File: src/rtl/bus_node_fifo.sv
// rtl/bus_node_fifo.sv - bus port endpoint: host TX FIFO to arbiter, bus RX FIFO to host
// Optional BUS_NODE_ADDR_CHECK_EN: store only pushes addressed to id or broadcast.
module bus_node_fifo #(
  parameter int          pckg_sz   = 16,
  parameter int          fifo_size = 8,
  parameter logic [7:0]  id        = 8'd0,
  parameter logic [7:0]  broadcast = {8{1'b1}}
) (
  input  logic                           clk,
  input  logic                           reset,
  output logic                           pndng,
  output logic [pckg_sz-1:0]             D_pop,
  input  logic                           pop,
  input  logic                           push,
  input  logic [pckg_sz-1:0]             D_push,
  input  logic                           tx_wr,
  input  logic [pckg_sz-1:0]             tx_data,
  output logic                           tx_full,
  input  logic                           rx_rd,
  output logic [pckg_sz-1:0]             rx_data,
  output logic                           rx_empty,
  output logic [$clog2(fifo_size+1)-1:0] rx_count,
  output logic                           tx_ovf,
  output logic                           rx_ovf,
  output logic                           pop_err
);

  localparam int PW = $clog2(fifo_size);
  localparam int CW = $clog2(fifo_size+1);
  localparam logic [PW-1:0] PTR_LAST = PW'(fifo_size - 1);
  localparam logic [CW-1:0] CNT_FULL = CW'(fifo_size);

  logic [pckg_sz-1:0] r_tx_mem [fifo_size];
  logic [pckg_sz-1:0] r_rx_mem [fifo_size];
  logic [PW-1:0]      r_tx_wr_ptr, r_tx_rd_ptr, r_rx_wr_ptr, r_rx_rd_ptr;
  logic [CW-1:0]      r_tx_count, r_rx_count;
  logic               r_tx_ovf, r_rx_ovf, r_pop_err;

  logic w_tx_empty, w_tx_full, w_rx_empty, w_rx_full;
  logic w_tx_rd_ok, w_tx_wr_ok, w_rx_rd_ok, w_rx_push_ok, w_rx_match;

  assign w_tx_empty = (r_tx_count == '0);
  assign w_tx_full  = (r_tx_count == CNT_FULL);
  assign w_rx_empty = (r_rx_count == '0);
  assign w_rx_full  = (r_rx_count == CNT_FULL);

`ifdef BUS_NODE_ADDR_CHECK_EN
  assign w_rx_match = (D_push[pckg_sz-1 -: 8] == id) || (D_push[pckg_sz-1 -: 8] == broadcast);
`else
  assign w_rx_match = 1'b1;
`endif

  // A same-cycle read frees the slot, so a write into a full FIFO is still accepted.
  assign w_tx_rd_ok   = pop && !w_tx_empty;
  assign w_tx_wr_ok   = tx_wr && (!w_tx_full || w_tx_rd_ok);
  assign w_rx_rd_ok   = rx_rd && !w_rx_empty;
  assign w_rx_push_ok = push && w_rx_match && (!w_rx_full || w_rx_rd_ok);

  always_ff @(posedge clk) begin
    if (w_tx_wr_ok)   r_tx_mem[r_tx_wr_ptr] <= tx_data;
    if (w_rx_push_ok) r_rx_mem[r_rx_wr_ptr] <= D_push;
  end

  always_ff @(posedge clk or posedge reset) begin
    if (reset) begin
      r_tx_wr_ptr <= '0;
      r_tx_rd_ptr <= '0;
      r_tx_count  <= '0;
      r_rx_wr_ptr <= '0;
      r_rx_rd_ptr <= '0;
      r_rx_count  <= '0;
      r_tx_ovf    <= 1'b0;
      r_rx_ovf    <= 1'b0;
      r_pop_err   <= 1'b0;
    end else begin
      if (w_tx_wr_ok)
        r_tx_wr_ptr <= (r_tx_wr_ptr == PTR_LAST) ? '0 : r_tx_wr_ptr + 1'b1;
      if (w_tx_rd_ok)
        r_tx_rd_ptr <= (r_tx_rd_ptr == PTR_LAST) ? '0 : r_tx_rd_ptr + 1'b1;
      if (w_tx_wr_ok && !w_tx_rd_ok)
        r_tx_count <= r_tx_count + 1'b1;
      else if (!w_tx_wr_ok && w_tx_rd_ok)
        r_tx_count <= r_tx_count - 1'b1;

      if (w_rx_push_ok)
        r_rx_wr_ptr <= (r_rx_wr_ptr == PTR_LAST) ? '0 : r_rx_wr_ptr + 1'b1;
      if (w_rx_rd_ok)
        r_rx_rd_ptr <= (r_rx_rd_ptr == PTR_LAST) ? '0 : r_rx_rd_ptr + 1'b1;
      if (w_rx_push_ok && !w_rx_rd_ok)
        r_rx_count <= r_rx_count + 1'b1;
      else if (!w_rx_push_ok && w_rx_rd_ok)
        r_rx_count <= r_rx_count - 1'b1;

      if (tx_wr && !w_tx_wr_ok)                r_tx_ovf  <= 1'b1;
      if (push && w_rx_match && !w_rx_push_ok) r_rx_ovf  <= 1'b1;
      if (pop && w_tx_empty)                   r_pop_err <= 1'b1;
    end
  end

  assign pndng    = !w_tx_empty;
  assign D_pop    = r_tx_mem[r_tx_rd_ptr];
  assign tx_full  = w_tx_full;
  assign rx_data  = r_rx_mem[r_rx_rd_ptr];
  assign rx_empty = w_rx_empty;
  assign rx_count = r_rx_count;
  assign tx_ovf   = r_tx_ovf;
  assign rx_ovf   = r_rx_ovf;
  assign pop_err  = r_pop_err;

endmodule
File: config.mk
export PLATFORM = asap7
export DESIGN_NAME = bus_node_fifo
export DESIGN_NICKNAME = d
export VERILOG_FILES = /design/src/rtl/bus_node_fifo.sv
export SDC_FILE = /design/constraint.sdc
export NUM_CORES = 1
export LEC_CHECK = 0
export BUFFER_PORTS_ARGS = -buffer_cell BUFx2_ASAP7_75t_R
export CAP_MARGIN = 20
export CORE_MARGIN = 2
export CORE_UTILIZATION = 31
export CORNER = BC
export CTS_BUF_LIST = BUFx4_ASAP7_75t_R BUFx8_ASAP7_75t_R BUFx16f_ASAP7_75t_R
export CTS_CLUSTER_DIAMETER = 40
export CTS_CLUSTER_SIZE = 40
export DETAILED_ROUTE_END_ITERATION = 8
export PLACE_DENSITY = 0.46
export SLEW_MARGIN = 20
export SYNTH_ARGS = -nofsm -noshare
export SYNTH_HDL_FRONTEND = slang
export SYNTH_SLANG_ARGS = --single-unit
export TNS_END_PERCENT = 30
File: constraint.sdc
# times in ps, capacitances in fF
create_clock -name clk -period 820 [get_ports clk]
set_clock_uncertainty 20 [all_clocks]
set_input_delay 164 -clock clk [delete_from_list [all_inputs] [get_ports clk]]
set_output_delay 164 -clock clk [all_outputs]
set_load 5 [all_outputs]
### Yosys cells after proc, flatten, opt, wreduce, memory -nomap -nowiden

Memories as Yosys holds them, arrays and structs flattened.
Index checks and enable logic that the tools add are counted.

* mux-type cells: 12
* $add $sub $neg: 8
* reduce and logical (&&, ||, !) cells: 25
* equality and inequality tests: 6

Operator list (count)
* two-way mux 4 bit: 4
* adder 3 x 1 -> 3 bit, second input constant: 4
* equality test 3 bit, second input constant: 4
* two-way mux 3 bit: 4
* logical AND 1 bit: 11
* adder 4 x 1 -> 4 bit, second input constant: 2
* equality test 4 bit, second input constant: 2
* zero test 1 bit: 8
* zero test 4 bit: 2
* subtractor 4 x 1 -> 4 bit, second input constant: 2
* two-way mux 1 bit: 4
* nonzero test 2 bit: 2
* logical OR 1 bit: 2

* memory bits (writable): 256
* memories: 2
* register bits: 23

Memory list
* r_rx_mem: depth 8, bits a word 16, read ports 1, clocked after Yosys merged registers in 0, wr ports 1, line 34 `logic [pckg_sz-1:0] r_rx_mem [fifo_size];`
* r_tx_mem: depth 8, bits a word 16, read ports 1, clocked after Yosys merged registers in 0, wr ports 1, line 33 `logic [pckg_sz-1:0] r_tx_mem [fifo_size];`

### Longest topological paths before layout

* depth after elaboration: 9
* gate-level depth with buffers: 10
* depth with buffers taken out: 8

### Worst setup path before layout

No wires, ideal clock.

* path type: input to register
* from: input port pop
* to: register r_tx_count[1]
* data arrival time: 331.1 ps
* cell stages on the path: 8
* data required time: 784.5 ps
* setup time: 15.5 ps
* slack: 453.4 ps
* cell sequence: BUFx3 -> INVx1 -> AO21x1 -> NAND2x1 -> FAx1 -> AND4x1 -> AO21x1 -> AOI221x1

* longest elaborated chain between the ends: 6
* elaborated cells on any way between the ends: 9
* those cells by class: mux (1); reduce/logical (8)

Ends and longest elaborated chain
* start: declaration: line 13 `input logic pop,`
* logical AND 1 bit (*): line 54 `assign w_tx_rd_ok = pop && !w_tx_empty;`
* logical OR 1 bit: line 55 `assign w_tx_wr_ok = tx_wr && (!w_tx_full || w_tx_rd_ok);`
* logical AND 1 bit: line 55
* zero test 1 bit: line 82 `else if (!w_tx_wr_ok && w_tx_rd_ok)`
* logical AND 1 bit: line 82
* nonzero test 2 bit (no source line)
* end signal: assignment: line 81 `r_tx_count <= r_tx_count + 1'b1;`
* end signal: assignment: line 83 `r_tx_count <= r_tx_count - 1'b1;`
* end: declaration: line 36 `logic [CW-1:0] r_tx_count, r_rx_count;`

Mark *: on every way between the ends. The rest lies on a longest branch, timed or not.
A chain may end at the register's enable or synchronous reset.

### Worst setup path after layout

* from: register r_tx_rd_ptr[0]
* to: output port D_pop[11]

* longest elaborated chain between the ends: 1

Ends and longest elaborated chain
* start: declaration: line 35 `logic [PW-1:0] r_tx_wr_ptr, r_tx_rd_ptr, r_rx_wr_ptr, r_rx_rd_ptr;`
* start signal: assignment: line 79 `r_tx_rd_ptr <= (r_tx_rd_ptr == PTR_LAST) ? '0 : r_tx_rd_ptr + 1'b1;`
* memory read (8 x 16 bit)
* end: declaration: line 12 `output logic [pckg_sz-1:0] D_pop,`

No other way between the ends.

==> results.sh <==
export IMPL_grt_use_m3_pct=13.55
export IMPL_worstRegToRegCells=5
export IMPL_grt_overflow_total=0
export IMPL_post_drt_wl_per_cell_um=2.728
export IMPL_top_usage_layer="M2"
export IMPL_finalCriticalPeriod_ps=570.1
export IMPL_nNetsFinal=1656
export IMPL_critPathKind="reg2out"
export IMPL_fin_ws_ps=249.9
export IMPL_num_io_pins=80
export IMPL_worstHoldStart="rx_ovf$_DFFE_PP0P_"
export IMPL_syn_cell_area_um2=201.0
export IMPL_clk_latency_ps=64
export IMPL_critPathBufInv=3
export IMPL_cts_path_max_buffers=3
export IMPL_stdcell_count=1852
export IMPL_cp_required_ps=636
export IMPL_coreArea_um2=637.3
export IMPL_grt_start_max_net_pins=76
export IMPL_p_leak_nw=121.6
export IMPL_tightest_slew_ps=236.2
export IMPL_period_share_pct=69.53
export IMPL_fmax_ghz=1.754
export IMPL_gp_congestion=0.5273
export IMPL_grt_usage_pct=6.733
export IMPL_m2_usage_pct=16.52
export IMPL_cts_tree="built"
export IMPL_cts_setup_buffers=0
export IMPL_placementRows=93
export IMPL_ys_seq_elements=279
export IMPL_slowest_delay_ps=85
export IMPL_timing_rr_start="r_tx_wr_ptr[2]$_DFFE_PP0P_"
export IMPL_powerDensity_mw_per_mm2=14410
export IMPL_startpoint_type="register"
export IMPL_hp_class="reg2reg"
export IMPL_area_growth_pct=3.205
export IMPL_holdWs_ps=18.01
export IMPL_cts_sinks=279
export IMPL_rsz0062_at_grt="false"
export IMPL_max_cap_viol_count=0
export IMPL_first_pass_iters=4
export IMPL_die_x_um=29.47
export IMPL_async_flop_share_pct=8.244
export IMPL_htreeDepth=1
export IMPL_cts_root_buf="BUFx8"
export IMPL_route_layer_m2_wl_mm=2.227
export IMPL_r2r_slack_ps=440
export IMPL_diodes=0
export IMPL_dieArea_um2=868.2
export IMPL_setup_viol=0
export IMPL_drcViolationCount=0
export IMPL_hold_end="rx_ovf$_DFFE_PP0P_"
export IMPL_m4_length_um=315
export IMPL_place_hpwl_mm=3.173
export IMPL_post_place_cells=1833
export IMPL_wirelength_mm=5.053
export IMPL_critical_path_top_delay_family="buffers and inverters"
export IMPL_ys_flop_type="DFFHQNx1"
export IMPL_yosysSeqAreaShare_pct=41.47
export IMPL_cts_buffers=10
export IMPL_ctsResizeCount=0
export IMPL_start_util_pct=31.55
export IMPL_ctsHoldBuffers=0
export IMPL_relSlewSlack_pct=26.18
export IMPL_critPathArrivalTime_ps=386
export IMPL_io_buffers=79
export IMPL_vias=13982
export IMPL_whs_path_depth=1
export IMPL_grt_use_m4_pct=1.584
export IMPL_crit_path_cell_trace="BUFx3, INVx1, AO21x1, OA21x2, BUFx2"
export IMPL_irDropWorstVdd_mv=2.838
export IMPL_slowest_stage="INVx1"
export IMPL_synth_cells=1623
export IMPL_routed_via_density=7.550
export IMPL_place_ws_ps=321.3
export IMPL_antenna_left=0
export IMPL_clk_pin_slew_ps=23
export IMPL_m3_length_mm=2.407
export IMPL_drive_gt1_share_pct=23.41
export IMPL_synth_cell_type_count=38
export IMPL_worst_setup_path_end_kind="primary output"
export IMPL_drt_first_iter_violations=291
export IMPL_worstReg2RegEnd="r_tx_mem[6][11]$_DFFE_PP_"
export IMPL_outcome="complete, no violations"
export IMPL_grt_pass1_vias=12126
export IMPL_hold_viol_final=0
export IMPL_yosys_warnings=1
export IMPL_path_max_fanout=75
export IMPL_die_h_um=29.47
export IMPL_fin_tns_setup_ps=0
export IMPL_final_max_slew_viol_count=0
export IMPL_grt_pass1_wl_mm=7.410
export IMPL_avgSynthCellArea_um2=0.1239
[area by class of cell]
cell class	count	area, µm²
multi-input combinational	990	95.98
inverter	224	9.827
fill	3047	429.8
tie	23	1.006
tap	233	6.794
sequential	279	83.37
timing repair buffer	88	7.013
clock buffer	15	3.499
[power by group]
group,switching (mW),leakage (nW),internal [mW]
logic,0.807,75.6,0.747
registers,0.200,42.5,0.951
clock network,0.166,3.37,0.118
[state kept, by name, indices dropped and copies added, names as in the netlist, 3 cells and up]
signal and count:
r_rx_wr_ptr 3, r_tx_count 4, r_rx_rd_ptr 3, r_tx_wr_ptr 3, rx_count 4, r_rx_mem 128, r_tx_rd_ptr 3, r_tx_mem 128
[Yosys cell counts, drive strengths merged, types with 16 or more instances]
library cell / n / area share [%]
OA211: 105 / 6.1
AOI21: 16 / 0.93
OR3: 39 / 1.7
BUF: 129 / 5.9
DFFHQN: 256 / 37
AND4: 41 / 2.1
AND3: 165 / 7.2
AO21: 279 / 12
NOR2: 37 / 1.6
NAND2: 161 / 7.2
OA21: 83 / 4.2
INV: 224 / 4.9
DFFASRHQN: 23 / 4.3
[worst max path at each step]
stage	slack (ps)	depth (start not counted)	end	start
after floorplan	453	8	r_tx_count[1]$_DFFE_PP0P_	pop
after global placement	321	5	D_pop[11]	r_tx_rd_ptr[0]$_DFFE_PP0P_
after detailed placement	321	5	D_pop[11]	r_tx_rd_ptr[0]$_DFFE_PP0P_
after CTS	249	5	D_pop[11]	r_tx_rd_ptr[0]$_DFFE_PP0P_
after global routing	227	5	D_pop[11]	r_tx_rd_ptr[0]$_DFFE_PP0P_
final	250	5	D_pop[11]	r_tx_rd_ptr[0]$_DFFE_PP0P_
[layout by cell type, fill, tap and decap left out, types with 3 or more instances in the layout]
| cell type | Yosys | layout |
|---|---|---|
| TIEHIx1 | 1 | 23 |
| AND3x1 | 165 | 165 |
| AND4x1 | 41 | 41 |
| OAI21x1 | 7 | 7 |
| OR4x1 | 8 | 8 |
| OA21x2 | 83 | 83 |
| NAND3x2 | 4 | 4 |
| XNOR2x2 | 10 | 10 |
| AO21x1 | 237 | 237 |
| NOR2x1 | 37 | 37 |
| DFFASRHQNx1 | 23 | 23 |
| OA211x2 | 105 | 105 |
| OR2x2 | 5 | 5 |
| INVx1 | 223 | 223 |
| BUFx2 | 77 | 79 |
| AO21x2 | 42 | 42 |
| BUFx3 | 24 | 5 |
| BUFx4 | 0 | 4 |
| BUFx8 | 0 | 3 |
| AND5x1 | 4 | 4 |
| NAND2x2 | 8 | 8 |
| OR3x1 | 39 | 39 |
| NAND2x1 | 153 | 153 |
| DFFHQNx1 | 256 | 256 |
| AOI21x1 | 16 | 16 |
| AND2x2 | 14 | 14 |
| BUFx16f | 0 | 8 |
[stage by stage]
stage	power, mW	instance area, µm²	utilization [%]
finish	2.990	207.5	32.56
global route	3.097	207.5	32.56
CTS	3.000	206.7	32.43
detailed placement	2.726	203.2	31.88
global placement	2.725	203.2	31.88
floorplan	2.530	202.0	-
[cells by family (layout without fill, tap and decap cells)]
group	count (synthesis)	after routing	share of synthesized area, %
xor+xnor	11	11	0.8775
buf+inv	353	327	10.77
flops	279	279	41.47
simple gates	483	483	22.21
other cells	1	23	0.02176
compound gates	494	494	24.45
fa+ha+maj	2	2	0.2031
[worst register-to-register path: cells and delay by family, from the launching register on]
kind | cells | stage delay [ps]
buffers and inverters | 2 | 125
AOI/OAI and AO/OA | 1 | 32
and+or+nand+nor | 2 | 150
DFF | 1 | 42
[routing by layer]
| metal | share of wire [%] | vias up |
|---|---|---|
| M7 | 0 | - |
| M6 | 0 | 0 |
| M5 | 2.0 | 0 |
| M4 | 6.2 | 76 |
| M3 | 48 | 566 |
| M2 | 44 | 7940 |
| M1 | - | 5400 |
No activity file was read; power rests on OpenSTA's default activity.
